File: config.mk
export PLATFORM = asap7
export DESIGN_NAME = serial_frame_rx
export DESIGN_NICKNAME = d
export VERILOG_FILES = /design/src/rtl/serial_frame_rx.sv
export SDC_FILE = /design/constraint.sdc
export NUM_CORES = 1
export LEC_CHECK = 0
export ABC_AREA = 1
export ABC_CLOCK_PERIOD_IN_PS = 372
export BUFFER_PORTS_ARGS = -buffer_cell BUFx2_ASAP7_75t_R
export CAP_MARGIN = 25
export CELL_PAD_IN_SITES_DETAIL_PLACEMENT = 1
export CELL_PAD_IN_SITES_GLOBAL_PLACEMENT = 1
export CORE_ASPECT_RATIO = 0.75
export CORE_MARGIN = 1
export CORE_UTILIZATION = 45
export CORNER = TC
export CTS_BUF_LIST = BUFx2_ASAP7_75t_R BUFx4_ASAP7_75t_R BUFx8_ASAP7_75t_R
export CTS_CLUSTER_DIAMETER = 50
export DETAILED_ROUTE_END_ITERATION = 8
export GPL_TIMING_DRIVEN = 0
export MAX_ROUTING_LAYER = M5
export PLACE_DENSITY_LB_ADDON = 0.1
export SLEW_MARGIN = 20
export SYNTH_ARGS = -nofsm -noshare
export SYNTH_HDL_FRONTEND = slang
export SYNTH_SLANG_ARGS = --single-unit
File: constraint.sdc
# times in ps, capacitances in fF
create_clock -name clk -period 372 [get_ports clk]
set_clock_uncertainty 10 [all_clocks]
set_input_delay 18.6 -clock clk [delete_from_list [all_inputs] [get_ports clk]]
set_output_delay 18.6 -clock clk [all_outputs]
set_load 5 [all_outputs]
File: src/rtl/serial_frame_rx.sv
// Serial frame receiver: hunts for a sync word, then deserialises WORDS
// parity-protected words per frame and presents good words as a DAC code.
module serial_frame_rx #(
    parameter int unsigned       DATA_W     = 8,
    parameter int unsigned       OUT_W      = 12,
    parameter int unsigned       SYNC_W     = 8,
    parameter logic [SYNC_W-1:0] SYNC       = 8'hA5,
    parameter int unsigned       WORDS      = 2,
    parameter bit                PARITY_ODD = 1'b0
) (
    input  logic              clk,
    input  logic              arst,
    input  logic              en,
    input  logic              data,
    output logic              done,
    output logic [DATA_W-1:0] q,
    output logic              parity_err,
    output logic [OUT_W-1:0]  signal_out,
    output logic              locked,
    output logic [7:0]        err_cnt
);

    localparam int unsigned FW = $clog2(SYNC_W + 1);
    localparam int unsigned BW = $clog2(DATA_W);
    localparam int unsigned WW = $clog2(WORDS + 1);

    localparam logic [FW-1:0] FILL_MAX   = FW'(SYNC_W);
    localparam logic [FW-1:0] FILL_MATCH = FW'(SYNC_W - 1);
    localparam logic [BW-1:0] BIT_LAST   = BW'(DATA_W - 1);
    localparam logic [WW-1:0] WORD_LAST  = WW'(WORDS - 1);

    typedef enum logic [1:0] {
        HUNT,
        PAYLOAD,
        PARITY
    } state_t;

    state_t              state, next_state;
    logic [SYNC_W-1:0]   sync_sr;
    logic [SYNC_W-1:0]   sync_next;
    logic [FW-1:0]       fill;
    logic [BW-1:0]       bit_cnt;
    logic [WW-1:0]       word_cnt;
    logic [DATA_W-1:0]   word_sr;
    logic                match;
    logic                parity_ok;

    always_comb begin
        sync_next  = {sync_sr[SYNC_W-2:0], data};
        match      = (sync_next == SYNC) && (fill >= FILL_MATCH);
        parity_ok  = ((^word_sr) ^ data) == PARITY_ODD;
        next_state = state;
        if (en) begin
            case (state)
                HUNT:    if (match) next_state = PAYLOAD;
                PAYLOAD: if (bit_cnt == BIT_LAST) next_state = PARITY;
                PARITY:  next_state = (word_cnt == WORD_LAST) ? HUNT : PAYLOAD;
                default: next_state = HUNT;
            endcase
        end
    end

    always_ff @(posedge clk or negedge arst) begin
        if (!arst) begin
            state <= HUNT;
        end else begin
            state <= next_state;
        end
    end

    always_ff @(posedge clk or negedge arst) begin
        if (!arst) begin
            sync_sr    <= '0;
            fill       <= '0;
            bit_cnt    <= '0;
            word_cnt   <= '0;
            word_sr    <= '0;
            done       <= 1'b0;
            q          <= '0;
            parity_err <= 1'b0;
            signal_out <= '0;
            err_cnt    <= '0;
        end else begin
            done <= 1'b0;
            if (en) begin
                case (state)
                    HUNT: begin
                        // Hunt history is cleared on leaving HUNT and untouched
                        // elsewhere, so every re-entry starts from an empty history.
                        if (match) begin
                            sync_sr  <= '0;
                            fill     <= '0;
                            bit_cnt  <= '0;
                            word_cnt <= '0;
                        end else begin
                            sync_sr <= sync_next;
                            if (fill != FILL_MAX) fill <= fill + 1'b1;
                        end
                    end
                    PAYLOAD: begin
                        word_sr <= {word_sr[DATA_W-2:0], data};
                        bit_cnt <= (bit_cnt == BIT_LAST) ? '0 : bit_cnt + 1'b1;
                    end
                    PARITY: begin
                        done       <= 1'b1;
                        q          <= word_sr;
                        parity_err <= !parity_ok;
                        if (parity_ok) begin
                            signal_out <= OUT_W'(word_sr) << (OUT_W - DATA_W);
                        end else if (err_cnt != '1) begin
                            err_cnt <= err_cnt + 1'b1;
                        end
                        word_cnt <= (word_cnt == WORD_LAST) ? '0 : word_cnt + 1'b1;
                    end
                    default: ;
                endcase
            end
        end
    end

    assign locked = (state != HUNT);

endmodule

Yosys cells after proc, flatten, opt, wreduce, memory -nomap -nowiden
Cells that the tools add are included.
Storage, ports and cells
  output and inout port bits: 31
  word-level logic and storage cells: 58
  input port bits: 4
  register bits after elaboration: 52
Operators by class
  equal/unequal tests: 9
  reductions and logical operators: 16
  bitwise logic cells: 2
  $lt $le $gt $ge: 1
  $add $sub $neg: 4
  multiplexer cells: 15
Operators with widths (count)
  $reduce_and 3->1: 5
  $add 8x1->8 const B: 1
  $eq 8x8->1 const B: 1
  $mux 2: 4
  $mux 4: 2
  $ne 8x8->1 const B: 1
  $reduce_bool 2->1: 4
  $reduce_xor 8->1: 1
  $mux 7: 1
  $mux 3: 2
  $pmux 2 s3: 1
  $pmux 3 s2: 1
  $reduce_and 2->1: 3
  $add 4x1->4 const B: 1
  $eq 2x1->1 const B: 2
  $ge 4x3->1 const B: 1
  $ne 2x2->1 const B: 2
  $ne 4x4->1 const B: 1
  $pmux 2 s2: 1
  $reduce_and 4->1: 1
  $add 3x1->3 const B: 1
  $eq 3x3->1 const B: 1
  $mux 1: 3
  $add 2x1->2 const B: 1
  other kinds (5): 5

Depth between registers and ports, before layout
Gate-level depths: netlist of the first run.
  depth in word-level cells: 4
  mapped depth: 9
  mapped depth without buffers: 9

Worst setup path before layout of the first run
OpenSTA, ideal clock, no wires.
  kind: reg-to-reg
  from: reg state[1]
  to: reg err_cnt[0]
  arrival: 265.9 ps
  clock period less this slack: 304.2 ps
  data required time: 333.7 ps
  path slack: 67.8 ps
  stages on the path, launching flop included: 8
  path buffers: 2
  setup time: 28.3 ps
  cells stage by stage: DFFASRHQNx1 -> BUFx12f -> INVx8 -> AND3x4 -> BUFx12f -> OAI21x1 -> AOI21x1 -> XOR2x1
Between the ends
  longest elaborated chain between the ends: 2
RTL lines
  start: declaration: line 38  | state_t state, next_state;
  start signal: assignment: line 67  | state <= next_state;
  $eq 2x2->1: line 86  | case (state)
  $reduce_and 4->1 (no source line)
  end signal: assignment: line 111  | err_cnt <= err_cnt + 1'b1;
  end: declaration: line 20  | output logic [7:0] err_cnt
Every way passes these cells.
A chain may end at the register's enable or synchronous reset.

Final worst setup path of the first run
Same ends and word-level chain as after synthesis.

==> flow_summary.json, run 1 <==
{
  "outcome": "finished clean",
  "grt_pass1_vias": 2782,
  "wirelength_um": 754,
  "core_um2": 94.0,
  "ys_seq_elements": 52,
  "layout_commonest_cell": "INVx1",
  "synthToLayoutAreaGrowth_pct": 16.8,
  "cts_buffers": 5,
  "stdcell_count": 471,
  "drive_gt1_frac": 0.191,
  "cts.path.max_buffers": 2,
  "path_buf_inv": 3,
  "grt_use_total": 0.0902,
  "whs_ps": 1.46,
  "clkTransAtPathRegs_ps": 29,
  "setup_viol": 0,
  "layout_min_cycle_time_ps": 329,
  "slew_violations": 0,
  "rsz0062_at_grt": "no",
  "final_nets": 414,
  "clockRootBuffer": "BUFx4",
  "place.gp.congestion": 0.532,
  "yosysSeqAreaShare": 0.458,
  "clk_latency_ps": 59,
  "critical-path-top-delay-family": "compound AO/OA/AOI/OAI gates",
  "timing.slew.headroom": 0.229,
  "postCtsSetupRepairBufs": 0,
  "wl_per_cell_um": 1.60,
  "fp.dieW_um": 13.3,
  "dr.pass1.iters": 2,
  "dp_hpwl_um": 564,
  "cts_resized": 0,
  "ios": 35,
  "avgSynthCellArea_um2": 0.137,
  "yosysWarnings": 1,
  "placedCellCount": 460,
  "diodes": 0,
  "synth_area_um2": 43.0,
  "via_count": 2723,
  "worst-path-max-fanout": 10,
  "num_rows": 31,
  "place_area_um2": 49.3,
  "hold_viol_final": 0,
  "stdcell_area_um2": 50.3,
  "gr-total-overflow": 0,
  "dieArea_um2": 139,
  "worstPathArrival_ps": 357,
  "fin_setup_tns_ps": 0,
  "clock.fmax_ghz": 3.04,
  "cp_slowest_stage_delay_ps": 71,
  "routed-wl-m3_um": 363,
  "nFillCells": 696,
  "initial_utilization": 0.458,
  "cts_tree": "done",
  "seqCellArea_um2": 19.7,
  "drtIter0Drc": 41,
  "vias_per_cell": 5.78,
  "final_cell_mix": "60 x INVx1, 52 x DFFASRHQNx1, 52 x TIEHIx1",
  "ctsHoldBuffers": 5,
  "cp_slowest_cell": "DFFASRHQNx1",
  "rrSetupSlack_ps": 43,
  "grt_max_degree": 53,
  "post-route-drc-count": 0,
  "startpoint_type": "flop",
  "ir_drop_v": 0.00911,
  "m4_length_um": 34,
  "multi_input_area_um2": 19.1,
  "wl_m2_um": 333,
  "ys_types": 25,
  "cts_max_level": 2,
  "synthCells": 315,
  "critPathCaptureType": "flop",
  "top_layer": "M5",
  "cpMostUsedCell": "BUFx12f",
  "hp-class": "in -> async",
  "grt_pass1_wl_um": 1270,
  "p_per_area_nw_per_um2": 17500,
  "die_h_um": 10.5,
  "critPathRequiredTime_ps": 401,
  "maxCapViolCount": 0,
  "crit_chain": "BUFx12f -> INVx8 -> AND3x4 -> BUFx12f -> OAI21x1 -> AOI21x1 -> XOR2x1",
  "worst_pin_slew_ps": 247,
  "p_leak_nw": 32.4,
  "fin_crit_sh": 0.883,
  "io_buffer_count": 29,
  "cts_sinks": 52,
  "fin_util": 0.535,
  "path_class": "reg -> reg",
  "ant_nets": 0
}
-- cells by family (layout without fill, tap and decap cells) --
family	Yosys count	count (layout)	synth area share
simple gates	103	103	0.223
buf+inv	75	115	0.0962
compound gates	70	70	0.172
flops	52	52	0.458
xor+xnor	13	13	0.0488
other cells	2	56	0.00203
-- report_power, final --
group | switching [W] | total, W | internal (W) | leakage [nW]
registers | 0.0000503 | 0.000281 | 0.000230 | 8.33
clock network | 0.0000504 | 0.0000762 | 0.0000258 | 0.674
logic | 0.000334 | 0.000523 | 0.000189 | 23.3
total | 0.000434 | 0.000880 | 0.000445 | 32.3
-- final cells by class --
type,count,share of cell area
Sequential cell,52,0.392
Multi-Input combinational cell,186,0.380
Inverter,63,0.0574
Timing Repair Buffer,34,0.0493
Tie cell,56,0.0487
Tap cell,62,0.0360
Buffer,12,0.0249
Clock buffer,5,0.0102
Clock inverter,1,0.00145
-- metal layers --
layer	track usage	vias to the layer above
M7	-	-
M6	-	0
M5	0.0183	0
M4	0.0165	24
M3	0.139	92
M2	0.164	1520
M1	-	1087
-- Yosys cell counts --
cell | n | area, um^2
INVx2 | 2 | 0.117
BUFx12f | 2 | 0.525
NOR2x1 | 33 | 2.89
XOR2x1 | 1 | 0.175
OR3x1 | 3 | 0.262
TIEHIx1 | 1 | 0.0437
AOI22x1 | 1 | 0.146
AND2x2 | 9 | 0.787
NAND3x1 | 5 | 0.802
INVx1 | 60 | 2.62
BUFx2 | 10 | 0.729
AOI21x1 | 12 | 1.40
OAI21x1 | 30 | 3.50
XOR2x2 | 10 | 1.60
INVx8 | 1 | 0.146
XNOR2x2 | 2 | 0.321
NOR2x2 | 1 | 0.146
OR4x1 | 1 | 0.102
AND3x4 | 1 | 0.204
AND4x1 | 1 | 0.102
TIELOx1 | 1 | 0.0437
AO21x1 | 27 | 2.36
DFFASRHQNx1 | 52 | 19.7
NAND2x1 | 43 | 3.76
AND3x1 | 6 | 0.525
-- state kept, by name, indices dropped and copies added (netlist names) --
signal      cells
q               8
word_sr         8
word_cnt        2
err_cnt         8
signal_out      8
state           2
sync_sr         7
done            1
parity_err      1
bit_cnt         3
fill            4
-- worst paths after layout --
check                           cells past startpoint     endpoint   startpoint
max in group asynchronous                           2   sync_sr[2]         arst
worst max register to register                      7   err_cnt[0]     state[1]
worst min-delay path                                2   err_cnt[3]         arst
worst min register to register                      1  word_cnt[1]  word_cnt[1]
worst max-delay path                                7   err_cnt[0]     state[1]
min in group clk                                    5  word_cnt[0]           en
-- stage by stage --
stage                     power [W]  setup WS (ps)
after floorplan            0.000727           67.8
after global placement     0.000803           44.0
after detailed placement   0.000812           44.5
after CTS                  0.000888           44.3
after global routing       0.000919           33.0
final                      0.000880           43.5
No activity file was read; power rests on OpenSTA's default activity.
==> run 2, diff against run 1 <==
Settings changed: CELL_PAD_IN_SITES_DETAIL_PLACEMENT 1 to 0.
==> run 2 against run 1 <==
Compared with the run above:
- non-clock buffer count stayed put
- fmax down 0.30%
- first-iteration DRC count stayed put
- combinational power about the same
- final cell count is 0.21% higher
- sequential share of layout area decreased by 0.21 points
- utilization rose by 0.29 points
- worst setup slack lost 0.99 ps
- global-route usage decreased by 0.56 points
==> flow_summary.json, run 2 (synthesis gave the netlist of run 1 again) <==
{
  "cts_buffers": 5,
  "layout_commonest_cell": "INVx1",
  "p_leak_nw": 32.8,
  "cts_sinks": 52,
  "gr-total-overflow": 0,
  "hold_viol_final": 0,
  "final_cell_mix": "60 x INVx1, 52 x DFFASRHQNx1, 52 x TIEHIx1",
  "critPathCaptureType": "flop",
  "final_nets": 414,
  "grt_pass1_vias": 2597,
  "setup_viol": 0,
  "place_area_um2": 49.3,
  "worst_pin_slew_ps": 234,
  "dr.pass1.iters": 3,
  "dieArea_um2": 139,
  "fp.dieW_um": 13.3,
  "initial_utilization": 0.458,
  "layout_min_cycle_time_ps": 330,
  "cp_slowest_cell": "DFFASRHQNx1",
  "cts.path.max_buffers": 2,
  "cp_slowest_stage_delay_ps": 71,
  "vias_per_cell": 5.82,
  "stdcell_area_um2": 50.5,
  "worstPathArrival_ps": 359,
  "setup_slack_ps": 42.5,
  "clock.fmax_ghz": 3.03,
  "fin_crit_sh": 0.886,
  "num_rows": 31,
  "hp-class": "in -> reg",
  "drtIter0Drc": 41,
  "ant_nets": 0,
  "place.gp.congestion": 0.532,
  "critical-path-top-delay-family": "compound AO/OA/AOI/OAI gates",
  "clk_latency_ps": 59,
  "whs_ps": 6.20,
  "drive_gt1_frac": 0.193,
  "io_buffer_count": 29,
  "cts_resized": 0,
  "pre_cts_ws_ps": 44.7,
  "slew_violations": 0,
  "fin_setup_tns_ps": 0,
  "cts_max_level": 2,
  "via_count": 2745,
  "grt_max_degree": 53,
  "timing.slew.headroom": 0.268,
  "wl_per_cell_um": 1.50,
  "outcome": "finished clean",
  "cts_tree": "done",
  "ir_drop_v": 0.00782,
  "maxCapViolCount": 0,
  "p_per_area_nw_per_um2": 17700,
  "path_buf_inv": 3,
  "fin_util": 0.538,
  "clockRootBuffer": "BUFx4",
  "rsz0062_at_grt": "no",
  "wirelength_um": 707,
  "path_class": "reg -> reg",
  "worst-path-max-fanout": 10,
  "core_um2": 94.0,
  "synthToLayoutAreaGrowth_pct": 17.5,
  "grt_use_total": 0.0846,
  "crit_chain": "BUFx12f -> INVx8 -> AND3x4 -> BUFx12f -> OAI21x1 -> AOI21x1 -> XOR2x1",
  "die_h_um": 10.5,
  "startpoint_type": "flop",
  "ios": 35,
  "cpMostUsedCell": "BUFx12f",
  "critPathRequiredTime_ps": 401,
  "post-route-drc-count": 0,
  "dp_hpwl_um": 508,
  "diodes": 0,
  "clkTransAtPathRegs_ps": 27,
  "grt_pass1_wl_um": 1190
}
-- run 2: cell types whose count changed in the layout (fill, tap and decap cells not counted) --
cell / change
INVx3: -1
BUFx8: +2
-- run 2: final cells by class --
type,count,area [um^2]
plain buffers,12,1.25
clock buffers,7,0.860
fillers,524,43.5
inverters,63,2.89
multi-input cells,186,19.1
flip-flops and latches,52,19.7
well taps,62,1.81
tie cells,56,2.45
repair buffers,34,2.48
-- run 2: per-layer routing --
| layer | global-route usage | wire, um | vias up | part of all wire |
|---|---|---|---|---|
| M2 | 0.157 | 322 | 1540 | 0.46 |
| M4 | 0.0210 | 38 | 26 | 0.054 |
| M5 | 0.0180 | 20 | 0 | 0.028 |
| M3 | 0.123 | 325 | 91 | 0.46 |
| M7 | - | 0 | - | 0 |
| M6 | - | 0 | 0 | 0 |
| M1 | - | - | 1088 | - |
-- run 2: path summary, 6_finish.rpt --
check	from	end	slack (ps)	cells after the start
max	state[1]	err_cnt[0]	42	7
min	en	word_cnt[0]	6	5
max reg2reg	state[1]	err_cnt[0]	42	7
min reg2reg	word_cnt[1]	word_cnt[1]	46	1
max in group asynchronous	arst	state[1]	296	2
min in group asynchronous	arst	err_cnt[3]	8	2
-- run 2: tightest hold or removal path, stage by stage --
cell and delay (ps):
BUFx2 15, BUFx2 24, AND4x1 20, INVx1 8, OAI21x1 7
-- run 2: where the power goes --
group	leakage (nW)	total [W]	internal, W	switching (W)
Combinational	23.3	0.000521	0.000189	0.000332
Sequential	8.33	0.000280	0.000230	0.0000497
Clock	1.07	0.0000936	0.0000425	0.0000511
Total	32.8	0.000895	0.000462	0.000433
-- run 2: what timing repair did --
action	CTS	global route
hold endpoints to repair	30	0
endpoints found under the setup margin	0	0
setup buffers	0	0
hold buffers	5	0
-- run 2: metrics by stage --
stage,total power [W],instances
3_5_place_dp,0.000808,460
6_report,0.000895,472
5_1_grt,0.000932,472
3_3_place_gp,0.000803,460
4_1_cts,0.000902,472
2_1_floorplan,0.000727,369
